$ cat src/rtl/johnson_seq_decoder_if.sv
// Signal bundle between a 4-bit Johnson ring and its receive-side sequence checker.
// The ring side drives q_in; the checker drives the decoded status back.
interface johnson_seq_decoder_if #(
  parameter int ERR_W = 8
);
  logic [3:0]       q_in;
  logic [2:0]       step;
  logic             step_valid;
  logic             step_strobe;
  logic             seq_err;
  logic [ERR_W-1:0] err_count;
  logic             locked;

  modport master (
    output q_in,
    input  step, step_valid, step_strobe, seq_err, err_count, locked
  );

  modport slave (
    input  q_in,
    output step, step_valid, step_strobe, seq_err, err_count, locked
  );
endinterface

$ cat src/rtl/johnson_seq_decoder.sv
// Receive-side checker for a 4-bit Johnson ring: synchronise, debounce, decode to a
// step index and verify that each accepted step is the legal successor of the last.
module johnson_seq_decoder #(
  parameter int STABLE_CYC = 4,
  parameter int LOCK_N     = 3,
  parameter int ERR_W      = 8
) (
  input  logic                exCLK,
  input  logic                rst,
  johnson_seq_decoder_if.slave bus
);

  localparam int CNT_W  = $clog2(STABLE_CYC) + 1;
  localparam int GOOD_W = $clog2(LOCK_N + 1);
  localparam logic [CNT_W-1:0]  CNT_MAX   = CNT_W'(STABLE_CYC - 1);
  localparam logic [CNT_W-1:0]  CNT_ZERO  = {CNT_W{1'b0}};
  localparam logic [GOOD_W-1:0] GOOD_MAX  = GOOD_W'(LOCK_N);
  localparam logic [GOOD_W-1:0] GOOD_ZERO = {GOOD_W{1'b0}};
  localparam logic [ERR_W-1:0]  ERR_MAX   = {ERR_W{1'b1}};
  localparam logic [ERR_W-1:0]  ERR_ZERO  = {ERR_W{1'b0}};

  typedef enum logic [0:0] {
    UNLOCKED = 1'b0,
    LOCKED   = 1'b1
  } state_t;

  state_t            state_r, state_nxt_s;
  logic [3:0]        s1_r, s2_r, cand_r, last_pat_r;
  logic              last_vld_r;
  logic [CNT_W-1:0]  cnt_r;
  logic [2:0]        ref_r;
  logic              ref_vld_r;
  logic [GOOD_W-1:0] good_r, good_nxt_s, good_inc_s;
  logic [2:0]        step_r;
  logic              step_valid_r, step_strobe_r, seq_err_r;
  logic [ERR_W-1:0]  err_count_r;
  logic [3:0]        dec_s;
  logic              legal_s, accept_s, succ_s, err_s;
  logic [2:0]        idx_s;

  // Table lookup: {legal, index} for one ring pattern {QA,QB,QC,QD}.
  function automatic logic [3:0] decode_f(input logic [3:0] pat);
    logic [3:0] res;
    case (pat)
      4'b0000: res = {1'b1, 3'd0};
      4'b1000: res = {1'b1, 3'd1};
      4'b1100: res = {1'b1, 3'd2};
      4'b1110: res = {1'b1, 3'd3};
      4'b1111: res = {1'b1, 3'd4};
      4'b0111: res = {1'b1, 3'd5};
      4'b0011: res = {1'b1, 3'd6};
      4'b0001: res = {1'b1, 3'd7};
      default: res = {1'b0, 3'd0};
    endcase
    return res;
  endfunction

  assign dec_s   = decode_f(cand_r);
  assign legal_s = dec_s[3];
  assign idx_s   = dec_s[2:0];
  // Accept once the candidate has been stable long enough and is not a repeat.
  assign accept_s = (s2_r == cand_r) && (cnt_r == CNT_MAX) &&
                    (!last_vld_r || (cand_r != last_pat_r));
  assign succ_s   = ref_vld_r && (idx_s == (ref_r + 3'd1));

  // Lock FSM state register.
  always_ff @(posedge exCLK) begin
    if (rst) begin
      state_r <= UNLOCKED;
    end else begin
      state_r <= state_nxt_s;
    end
  end

  // Lock FSM next state, good-step count and error decision for an accepted pattern.
  always_comb begin
    state_nxt_s = state_r;
    good_nxt_s  = good_r;
    err_s       = 1'b0;
    good_inc_s  = (good_r == GOOD_MAX) ? good_r : (good_r + GOOD_W'(1));
    if (accept_s) begin
      if (!legal_s) begin
        err_s       = 1'b1;
        good_nxt_s  = GOOD_ZERO;
        state_nxt_s = UNLOCKED;
      end else if (!ref_vld_r) begin
        good_nxt_s = GOOD_ZERO;
      end else if (succ_s) begin
        good_nxt_s = good_inc_s;
        case (state_r)
          UNLOCKED: begin
            if (good_inc_s == GOOD_MAX) begin
              state_nxt_s = LOCKED;
            end else begin
              state_nxt_s = UNLOCKED;
            end
          end
          LOCKED:  state_nxt_s = LOCKED;
          default: state_nxt_s = UNLOCKED;
        endcase
      end else begin
        err_s       = 1'b1;
        good_nxt_s  = GOOD_ZERO;
        state_nxt_s = UNLOCKED;
      end
    end else begin
      good_nxt_s = good_r;
    end
  end

  // Synchroniser, debounce, reference tracking and registered status outputs.
  always_ff @(posedge exCLK) begin
    if (rst) begin
      s1_r          <= 4'b0000;
      s2_r          <= 4'b0000;
      cand_r        <= 4'b0000;
      cnt_r         <= CNT_ZERO;
      last_pat_r    <= 4'b0000;
      last_vld_r    <= 1'b0;
      ref_r         <= 3'd0;
      ref_vld_r     <= 1'b0;
      good_r        <= GOOD_ZERO;
      step_r        <= 3'd0;
      step_valid_r  <= 1'b0;
      step_strobe_r <= 1'b0;
      seq_err_r     <= 1'b0;
      err_count_r   <= ERR_ZERO;
    end else begin
      s1_r <= bus.q_in;
      s2_r <= s1_r;
      if (s2_r != cand_r) begin
        cand_r <= s2_r;
        cnt_r  <= CNT_ZERO;
      end else if (cnt_r != CNT_MAX) begin
        cnt_r <= cnt_r + CNT_W'(1);
      end
      step_strobe_r <= accept_s;
      seq_err_r     <= err_s;
      good_r        <= good_nxt_s;
      if (accept_s) begin
        last_pat_r <= cand_r;
        last_vld_r <= 1'b1;
        if (legal_s) begin
          step_r       <= idx_s;
          step_valid_r <= 1'b1;
          ref_r        <= idx_s;
          ref_vld_r    <= 1'b1;
        end else begin
          step_valid_r <= 1'b0;
          ref_vld_r    <= 1'b0;
        end
      end
      if (err_s && (err_count_r != ERR_MAX)) begin
        err_count_r <= err_count_r + ERR_W'(1);
      end
    end
  end

  assign bus.step        = step_r;
  assign bus.step_valid  = step_valid_r;
  assign bus.step_strobe = step_strobe_r;
  assign bus.seq_err     = seq_err_r;
  assign bus.err_count   = err_count_r;
  assign bus.locked      = (state_r == LOCKED);

endmodule

$ cat src/flat_wrapper.sv
// flat-port wrapper written by rule: the top's interface ports become plain ports
module johnson_seq_decoder_flat 
#(
  parameter int STABLE_CYC = 4,
  parameter int LOCK_N     = 3,
  parameter int ERR_W      = 8
)
  (exCLK, rst, bus_q_in, bus_step, bus_step_valid, bus_step_strobe, bus_seq_err, bus_err_count, bus_locked);
  johnson_seq_decoder_if #(.ERR_W(ERR_W)) bus_i ();
  input  logic exCLK;
  input  logic rst;
  input wire logic [$bits(bus_i.q_in)-1:0] bus_q_in;
  output wire logic [$bits(bus_i.step)-1:0] bus_step;
  output wire logic [$bits(bus_i.step_valid)-1:0] bus_step_valid;
  output wire logic [$bits(bus_i.step_strobe)-1:0] bus_step_strobe;
  output wire logic [$bits(bus_i.seq_err)-1:0] bus_seq_err;
  output wire logic [$bits(bus_i.err_count)-1:0] bus_err_count;
  output wire logic [$bits(bus_i.locked)-1:0] bus_locked;
  assign bus_i.q_in = bus_q_in;
  assign bus_step = bus_i.step;
  assign bus_step_valid = bus_i.step_valid;
  assign bus_step_strobe = bus_i.step_strobe;
  assign bus_seq_err = bus_i.seq_err;
  assign bus_err_count = bus_i.err_count;
  assign bus_locked = bus_i.locked;
  johnson_seq_decoder #(.STABLE_CYC(STABLE_CYC), .LOCK_N(LOCK_N), .ERR_W(ERR_W)) u_core (.exCLK(exCLK), .rst(rst), .bus(bus_i));
endmodule
$ cat config.mk
export PLATFORM = asap7
export DESIGN_NAME = johnson_seq_decoder_flat
export DESIGN_NICKNAME = d
export VERILOG_FILES = /design/src/rtl/johnson_seq_decoder_if.sv /design/src/rtl/johnson_seq_decoder.sv /design/src/flat_wrapper.sv
export SDC_FILE = /design/constraint.sdc
export NUM_CORES = 1
export LEC_CHECK = 0
export ABC_AREA = 0
export BUFFER_PORTS_ARGS = -buffer_cell BUFx2_ASAP7_75t_R
export CORE_MARGIN = 1.2
export CORE_UTILIZATION = 50
export CORNER = WC
export DETAILED_ROUTE_END_ITERATION = 6
export GPL_TIMING_DRIVEN = 0
export PLACE_DENSITY_LB_ADDON = 0.12
export RECOVER_POWER = 100
export REMOVE_ABC_BUFFERS = 1
export SYNTH_ARGS = -nofsm -noshare
export SYNTH_HDL_FRONTEND = slang
export SYNTH_SLANG_ARGS = --single-unit
$ cat constraint.sdc
# times in ps, capacitances in fF
create_clock -name exCLK -period 630 [get_ports exCLK]
set_input_delay 126 -clock exCLK [delete_from_list [all_inputs] [get_ports exCLK]]
set_output_delay 126 -clock exCLK [all_outputs]
set_load 1 [all_outputs]
==> results of run 1 <==
worst reg2reg max path: stages, from the launching register on:
cell	delay, ps
DFFHQNx1	129
XOR2x1	52
OR4x1	80
AOI211x1	71
BUFx2	69
BUFx2	49
AND5x1	62
OA21x2	34
layout make-up:
class,count,area (µm²),area share
multi-input cells,121,13.71,0.4415
flip-flops and latches,41,11.96,0.3852
repair buffers,22,1.604,0.05167
well taps,54,1.575,0.05073
inverters,34,1.487,0.04791
clock buffers,6,0.5686,0.01832
clock inverters,2,0.1458,0.004697
routing by layer:
metal,vias to the layer above,GRT usage,share of wire
M2,931,0.1120,0.39
M1,721,-,-
M3,54,0.1298,0.54
M5,0,0.01433,0.020
M6,0,0,0
M7,-,0,0
M4,15,0.02192,0.050
flip-flops by register name, summed over array words and instances (netlist names), 2 cells and up:
register	flops
u_core.good_r	2
u_core.s1_r	4
u_core.last_pat_r	4
u_core.s2_r	4
u_core.dec_s	4
u_core.cand_r	4
u_core.cnt_r	3
u_core.ref_r	3
u_core.bus.err_count	8
metrics by stage:
stage / setup slack [ps] / instance area (µm²) / utilization / std cells
2_1_floorplan: 117.8 / 27.15 / - / 196
3_3_place_gp: 73.68 / 30.18 / 0.5476 / 270
3_5_place_dp: 68.71 / 30.18 / 0.5476 / 270
4_1_cts: 53.84 / 30.90 / 0.5606 / 278
5_1_grt: 36.27 / 31.04 / 0.5632 / 280
6_report: 63.25 / 31.04 / 0.5632 / 280
cells in the final DEF, fill, tap and decap left out, types with 3 or more instances in the layout:
master / Yosys / routed
INVx1: 34 / 34
OA211x2: 14 / 14
OR3x1: 10 / 10
AOI211x1: 3 / 3
AO21x1: 3 / 3
OA21x2: 3 / 3
XNOR2x2: 6 / 6
DFFHQNx1: 41 / 41
AND2x2: 14 / 14
BUFx2: 19 / 27
AO31x2: 4 / 4
OR4x1: 7 / 7
XOR2x2: 4 / 4
AND3x1: 10 / 10
NOR2x1: 15 / 15
NAND2x1: 9 / 9
path summary, 6_finish.rpt:
| path | to | slack, ps | depth (start not counted) |
|---|---|---|---|
| min reg2reg | u_core.s2_r[2] | 64 | 1 |
| max | u_core.bus.err_count[7] | 63 | 7 |
| max reg2reg | u_core.bus.err_count[7] | 63 | 7 |
| min | u_core.s2_r[2] | 64 | 1 |
power groups by stage:
stage	clock network [mW]	registers, mW	logic, mW
2_1_floorplan	0	0.0658	0.00625
3_3_place_gp	0	0.0659	0.00796
3_5_place_dp	0	0.0660	0.00808
4_1_cts	0.0334	0.0634	0.00810
5_1_grt	0.0349	0.0636	0.00857
6_report	0.0326	0.0634	0.00810
kinds of logic (layout without fill, tap and decap cells):
logic type      Yosys count  count (layout)  share of synthesized area
simple gates             75              75                     0.2393
buf+inv                  57              64                     0.1169
flops                    41              41                     0.4114
compound gates           34              34                     0.1651
xor+xnor                 12              12                    0.06724
==> results.json, run 1 <==
{
  "worstPathRequired_ps": 690,
  "clk_pin_slew_ps": 59,
  "path_class": "register to register",
  "ctsLongestPathBuffers": 2,
  "grt_pass1_wl_um": 751,
  "core_area_um2": 55.11,
  "slew_violations": 0,
  "wl_m2_um": 173,
  "clock-skew-final_ps": 8.052,
  "totalWireLength_um": 443,
  "drive_gt1_frac": 0.3540,
  "tritoncts": "done",
  "synth_area_leaders": "DFFHQNx1 41%, OA211x2 5.6%, INVx1 5.1%",
  "ys_top_cells_by_count": "41 x DFFHQNx1, 34 x INVx1, 19 x BUFx2",
  "finalPower_mw": 0.1040,
  "endpoint_kind": "register",
  "p_per_area_nw_per_um2": 3352,
  "ys_types": 30,
  "path_cells": "XOR2x1 -> OR4x1 -> AOI211x1 -> BUFx2 -> BUFx2 -> AND5x1 -> OA21x2",
  "hold_buffers": 0,
  "crit_start": "u_core.s2_r[3]",
  "diodes": 0,
  "finalSetupTns_ps": 0,
  "numClockSinks": 41,
  "crit_arrival_ps": 627,
  "io_buffers": 20,
  "grt_setup_unrepaired": "no",
  "setup_viol_count_final": 0,
  "seqPwrFrac": 0.609,
  "min_period_ps": 566.8,
  "cp_slowest_stage_delay_ps": 129,
  "seq_area_frac_synth": 0.4114,
  "cts_resized": 0,
  "postSynth.asyncResetShare": 0,
  "hold_viol": 0,
  "hold_class": "register to register",
  "min_period_over_period": 0.8996,
  "synth_cells": 219,
  "p_int_mw": 0.07821,
  "grt-ovfl-total": 0,
  "hp-start": "u_core.s1_r[2]",
  "htree_levels": 2,
  "dp_hpwl_um": 320.1,
  "power_frac_comb": 0.078,
  "timing.rr.start": "u_core.s2_r[3]",
  "wl_m4_um": 22,
  "clockPowerShare": 0.313,
  "vias": 1721,
  "syn_avg_cell_area_um2": 0.1327,
  "syn2layout_area_growth_pct": 6.824,
  "cpMaxStageDelayCell": "DFFHQNx1",
  "nets": 231,
  "cts_root_buf": "BUFx2",
  "ant_nets": 0,
  "cts_setup_buffers": 0,
  "ys_ff_latch": 41,
  "yosysMostFrequentCell": "DFFHQNx1",
  "status": "finished clean",
  "rows": 27,
  "netlist_area_um2": 29.06,
  "cap_violations": 0,
  "cp_common_cell": "BUFx2",
  "p_leak_nw": 389.4,
  "die_area_um2": 100.5,
  "fillers": 288,
  "grt_usage": 0.05782,
  "firstDrtPassIters": 3,
  "drtIter0Drc": 17,
  "die_h_um": 10.02,
  "fin_hold_ws_ps": 63.58,
  "drc_errors": 0,
  "yosys_warnings": 1,
  "clkLatencyLatePin_ps": 79,
  "grt_max_degree": 23,
  "ys.flop_type": "DFFHQNx1",
  "via_per_inst": 6.146,
  "synth_top_area_cell": "DFFHQNx1",
  "p_sw_mw": 0.02544,
  "cts_made_buffers": 5,
  "place_congestion": 0.5578,
  "initial_utilization": 0.5273,
  "p_sw_frac": 0.2445,
  "die_w_um": 10.02,
  "slew_headroom": 0.3070,
  "max_freq_ghz": 1.764,
  "crit_buf_inv": 2,
  "worst_pin_slew_ps": 221.8,
  "dr_wl_m3_um": 238,
  "crit_family": "simple AND/OR/NAND/NOR gates",
  "critical_path.max_fanout": 7,
  "wl_per_cell_um": 1.582,
  "worst_setup_path_start_kind": "register",
  "netlist.area_leader.share": 0.4114,
  "pin_count": 21,
  "ir_drop_mv": 0.9031,
  "grt_pass1_vias": 1737
}
Power figures use the tool's default switching activity.
==> inputs of run 2 (changes only) <==
- CTS_BUF_LIST: unset -> BUFx2_ASAP7_75t_R
==> run 2 against run 1 <==
Global-route usage did not move. Clock skew shrank 0.30 ps. Setup slack worse by 1.4 ps. Core utilization fell by 0.26 points. Largest cell class unchanged.
==> results.json, run 2 (same netlist as run 1, synthesis figures left out) <==
{
  "worstPathRequired_ps": 690,
  "slew_violations": 0,
  "largest_reg_flops": 8,
  "hold_class": "register to register",
  "io_buffers": 20,
  "clock-skew-final_ps": 7.751,
  "firstDrtPassIters": 2,
  "ir_drop_mv": 0.9050,
  "reg2reg_to": "u_core.bus.err_count[7]",
  "drc_errors": 0,
  "slew_headroom": 0.3061,
  "totalWireLength_um": 444,
  "syn2layout_area_growth_pct": 6.322,
  "place_congestion": 0.5578,
  "ctsLongestPathBuffers": 2,
  "hp-start": "u_core.s1_r[2]",
  "numClockSinks": 41,
  "die_area_um2": 100.5,
  "wl_per_cell_um": 1.586,
  "dp_slack_ps": 68.71,
  "die_w_um": 10.02,
  "rrSetupSlack_ps": 62,
  "endpoint_kind": "register",
  "status": "finished clean",
  "cts_root_buf": "BUFx2",
  "grt_pass1_wl_um": 751,
  "grt-ovfl-total": 0,
  "vias": 1763,
  "fin_util": 0.5606,
  "grt_pass1_vias": 1741,
  "setup_ws_ps": 61.82,
  "grt_setup_unrepaired": "no",
  "pin_count": 21,
  "critical_path.max_fanout": 7,
  "max_freq_ghz": 1.760,
  "setup_viol_count_final": 0,
  "htree_levels": 2,
  "core_area_um2": 55.11,
  "die_h_um": 10.02,
  "initial_utilization": 0.5273,
  "layout_commonest_cell": "DFFHQNx1",
  "p_per_area_nw_per_um2": 3213,
  "finalNonFillerCells": 280,
  "path_class": "register to register",
  "min_period_over_period": 0.9019,
  "drive_gt1_frac": 0.3540,
  "hold_depth": 1,
  "cts_made_buffers": 5,
  "hold_buffers": 0,
  "tritoncts": "done",
  "worst_setup_path_start_kind": "register",
  "mostFrequentLayoutCells": "41 x DFFHQNx1, 34 x INVx1, 27 x BUFx2, 15 x NOR2x1",
  "finalSetupTns_ps": 0,
  "via_per_inst": 6.296,
  "drtIter0Drc": 26,
  "cts_resized": 0,
  "min_period_ps": 568.2,
  "grt_max_degree": 23,
  "grt_usage": 0.05782,
  "p_leak_nw": 385.8,
  "worst_pin_slew_ps": 222.1,
  "crit_arrival_ps": 628,
  "ant_nets": 0,
  "clk_pin_slew_ps": 59,
  "clkLatencyLatePin_ps": 79,
  "diodes": 0,
  "place_inst": 270,
  "nets": 231,
  "cap_violations": 0,
  "rows": 27,
  "holdPathEnd": "u_core.s2_r[2]",
  "fillers": 287,
  "cts_setup_buffers": 0,
  "dp_hpwl_um": 320.1,
  "rr_worst_depth": 7,
  "hold_viol": 0,
  "timing.rr.start": "u_core.s2_r[3]"
}
==> run 2: changes by cell type in the layout (fill, tap and decap cells not counted), sizes merged <==
cell,before,now
INV,36,37
BUF,28,27
==> run 2: metal layers <==
layer	vias up	share of wire	wire length, µm	track usage
M1	721	-	-	-
M2	953	0.39	172	0.1109
M3	74	0.53	236	0.1307
M4	15	0.059	26	0.02192
M5	0	0.020	9	0.01433
M6	0	0	0	0
M7	-	0	0	0
==> run 2: worst max path at each step <==
| stage | endpoint | slack, ps | startpoint | cells past startpoint |
|---|---|---|---|---|
| finish | u_core.bus.err_count[7] | 62 | u_core.s2_r[3] | 7 |
| global route | u_core.bus.err_count[7] | 36 | u_core.s2_r[3] | 7 |
| CTS | u_core.bus.err_count[7] | 54 | u_core.s2_r[3] | 5 |
| detailed placement | u_core.bus.err_count[7] | 69 | u_core.s2_r[3] | 5 |
| global placement | u_core.bus.err_count[7] | 74 | u_core.s2_r[3] | 5 |
| floorplan | u_core.bus.err_count[7] | 118 | u_core.s2_r[3] | 5 |
==> run 2: metrics by stage <==
stage          power (mW)  hold WS, ps  cell area [µm²]
6_report          0.09925        64.04            30.90
5_1_grt            0.1021        55.94            30.90
3_3_place_gp      0.07387        68.07            30.18
3_5_place_dp      0.07404        68.18            30.18
2_1_floorplan     0.07201        66.57            27.15
4_1_cts            0.1000        61.03            30.75
==> run 2: area by class of cell <==
class / instances / area [µm²] / area share
tap: 54 / 1.575 / 0.05097
timing repair buffer: 22 / 1.604 / 0.05191
sequential: 41 / 11.96 / 0.3870
multi-input combinational: 121 / 13.71 / 0.4436
inverter: 34 / 1.487 / 0.04814
clock inverter: 3 / 0.2041 / 0.006607
clock buffer: 5 / 0.3645 / 0.01180
==> run 2: worst max-delay path, stage by stage (launching register included) <==
cell      delay (ps)
DFFHQNx1         129
XOR2x1            52
OR4x1             81
AOI211x1          70
BUFx2             68
BUFx2             49
AND5x1            62
OA21x2            34
==> run 2: where the power goes <==
group	switching [mW]	internal (mW)
Combinational	0.00410	0.00374
Sequential	0.00153	0.0617
Clock	0.0199	0.00787
Total	0.0255	0.0734
==> inputs of run 3 (changes only) <==
- GPL_TIMING_DRIVEN: 0 -> unset
==> run 3 against run 2 <==
Core utilization down 0.053 points. Clock skew up 1.7 ps. Die area unchanged. Non-clock buffer count unchanged. Hold slack worse by 1.6 ps. Via count down 0.40%.
==> results.json, run 3 (same netlist as run 1, synthesis figures left out) <==
{
  "rr_worst_depth": 6,
  "reg2reg_to": "u_core.bus.err_count[7]",
  "fillers": 303,
  "diodes": 0,
  "crit_end": "u_core.bus.err_count[7]",
  "clkLatencyLatePin_ps": 81,
  "ant_nets": 0,
  "crit_arrival_ps": 546,
  "grt_usage": 0.05685,
  "drtIter0Drc": 28,
  "place_congestion": 0.5467,
  "power_frac_comb": 0.083,
  "p_leak_nw": 383.9,
  "initial_utilization": 0.5273,
  "totalWireLength_um": 441,
  "crit_start": "u_core.s2_r[3]",
  "numClockSinks": 41,
  "layout_commonest_cell": "DFFHQNx1",
  "critical_path.max_fanout": 15,
  "p_sw_frac": 0.2533,
  "timing.rr.start": "u_core.s2_r[3]",
  "grt_setup_unrepaired": "no",
  "slew_violations": 0,
  "pin_count": 21,
  "clk_pin_slew_ps": 57,
  "worst_pin_slew_ps": 217.6,
  "largest_reg_flops": 8,
  "p_int_mw": 0.07292,
  "syn2layout_area_growth_pct": 6.222,
  "cap_violations": 0,
  "core_area_um2": 55.11,
  "rrSetupSlack_ps": 144,
  "finalSetupTns_ps": 0,
  "io_buffers": 20,
  "drive_gt1_frac": 0.3540,
  "path_class": "register to register",
  "rows": 27,
  "ir_drop_mv": 0.8842,
  "grt_max_degree": 23,
  "drc_errors": 0,
  "status": "finished clean",
  "finalPower_mw": 0.09816,
  "grt-ovfl-total": 0,
  "p_per_area_nw_per_um2": 3180,
  "multi_input_area_um2": 13.71,
  "hold_class": "register to register",
  "cts_resized": 0,
  "hold_buffers": 0,
  "via_per_inst": 6.271,
  "setup_viol_count_final": 0,
  "grt_pass1_wl_um": 726,
  "hold_viol": 0,
  "min_period_over_period": 0.7722,
  "seq_area_um2": 11.96,
  "cts_made_buffers": 5,
  "mostFrequentLayoutCells": "41 x DFFHQNx1, 34 x INVx1, 27 x BUFx2, 15 x NOR2x1",
  "vias": 1756,
  "fin_hold_ws_ps": 62.42,
  "tritoncts": "done",
  "worstPathRequired_ps": 690,
  "firstDrtPassIters": 4,
  "ctsLongestPathBuffers": 2,
  "die_h_um": 10.02,
  "worst_setup_path_start_kind": "register",
  "cts_root_buf": "BUFx2",
  "p_sw_mw": 0.02486,
  "min_period_ps": 486.5,
  "slew_headroom": 0.3201,
  "die_w_um": 10.02,
  "htree_levels": 2,
  "nets": 231,
  "cts_setup_buffers": 0,
  "grt_pass1_vias": 1656,
  "clock-skew-final_ps": 9.445,
  "dp_hpwl_um": 317.4,
  "die_area_um2": 100.5,
  "clockPowerShare": 0.272,
  "wl_per_cell_um": 1.575,
  "seqPwrFrac": 0.645,
  "endpoint_kind": "register",
  "max_freq_ghz": 2.056
}
[run 3: cell count changes in the layout (fill, tap and decap cells not counted)]
cell and change:
INVx3 -2, INVx2 +2
[run 3: cell type report]
| cell class | instances | area share |
|---|---|---|
| clock buffers | 5 | 0.01181 |
| multi-input cells | 121 | 0.4440 |
| clock inverters | 3 | 0.005668 |
| well taps | 54 | 0.05102 |
| flip-flops and latches | 41 | 0.3873 |
| inverters | 34 | 0.04818 |
| repair buffers | 22 | 0.05196 |
[run 3: worst min-delay path by stage]
stage / from / cells past startpoint / end
detailed placement: u_core.s1_r[0] / 1 / u_core.s2_r[0]
global route: bus_q_in[0] / 2 / u_core.s1_r[0]
finish: u_core.s1_r[2] / 1 / u_core.s2_r[2]
floorplan: u_core.s1_r[0] / 1 / u_core.s2_r[0]
CTS: bus_q_in[0] / 2 / u_core.s1_r[0]
global placement: u_core.s1_r[0] / 1 / u_core.s2_r[0]
[run 3: power by group through the flow]
stage          registers [mW]  clock network [mW]  logic [mW]
5_1_grt                0.0635              0.0291     0.00852
2_1_floorplan          0.0658                   0     0.00625
3_3_place_gp           0.0659                   0     0.00804
3_5_place_dp           0.0659                   0     0.00810
6_report               0.0633              0.0267     0.00811
4_1_cts                0.0634              0.0274     0.00812
[run 3: routing by layer]
| layer | global-route usage | routed length (µm) | share of wire |
|---|---|---|---|
| M2 | 0.1146 | 177 | 0.40 |
| M4 | 0.02313 | 25 | 0.057 |
| M3 | 0.1214 | 229 | 0.52 |
| M5 | 0.01601 | 8 | 0.018 |
| M6 | 0 | 0 | 0 |
| M7 | 0 | 0 | 0 |
[run 3: metrics by stage]
stage	instance area [µm²]	std cells	util	worst slack, ps
after floorplan	27.15	196	-	117.8
after global placement	30.33	272	0.5503	159.0
after detailed placement	30.33	272	0.5503	154.9
after CTS	30.87	280	0.5601	146.7
after global routing	30.87	280	0.5601	131.2
final	30.87	280	0.5601	143.5
[run 3: critical path, stage by stage (launching register included)]
cell,delay (ps)
DFFHQNx1,129
XOR2x1,52
OR4x1,79
AOI211x1,26
BUFx2,70
AND5x1,74
OA21x2,33
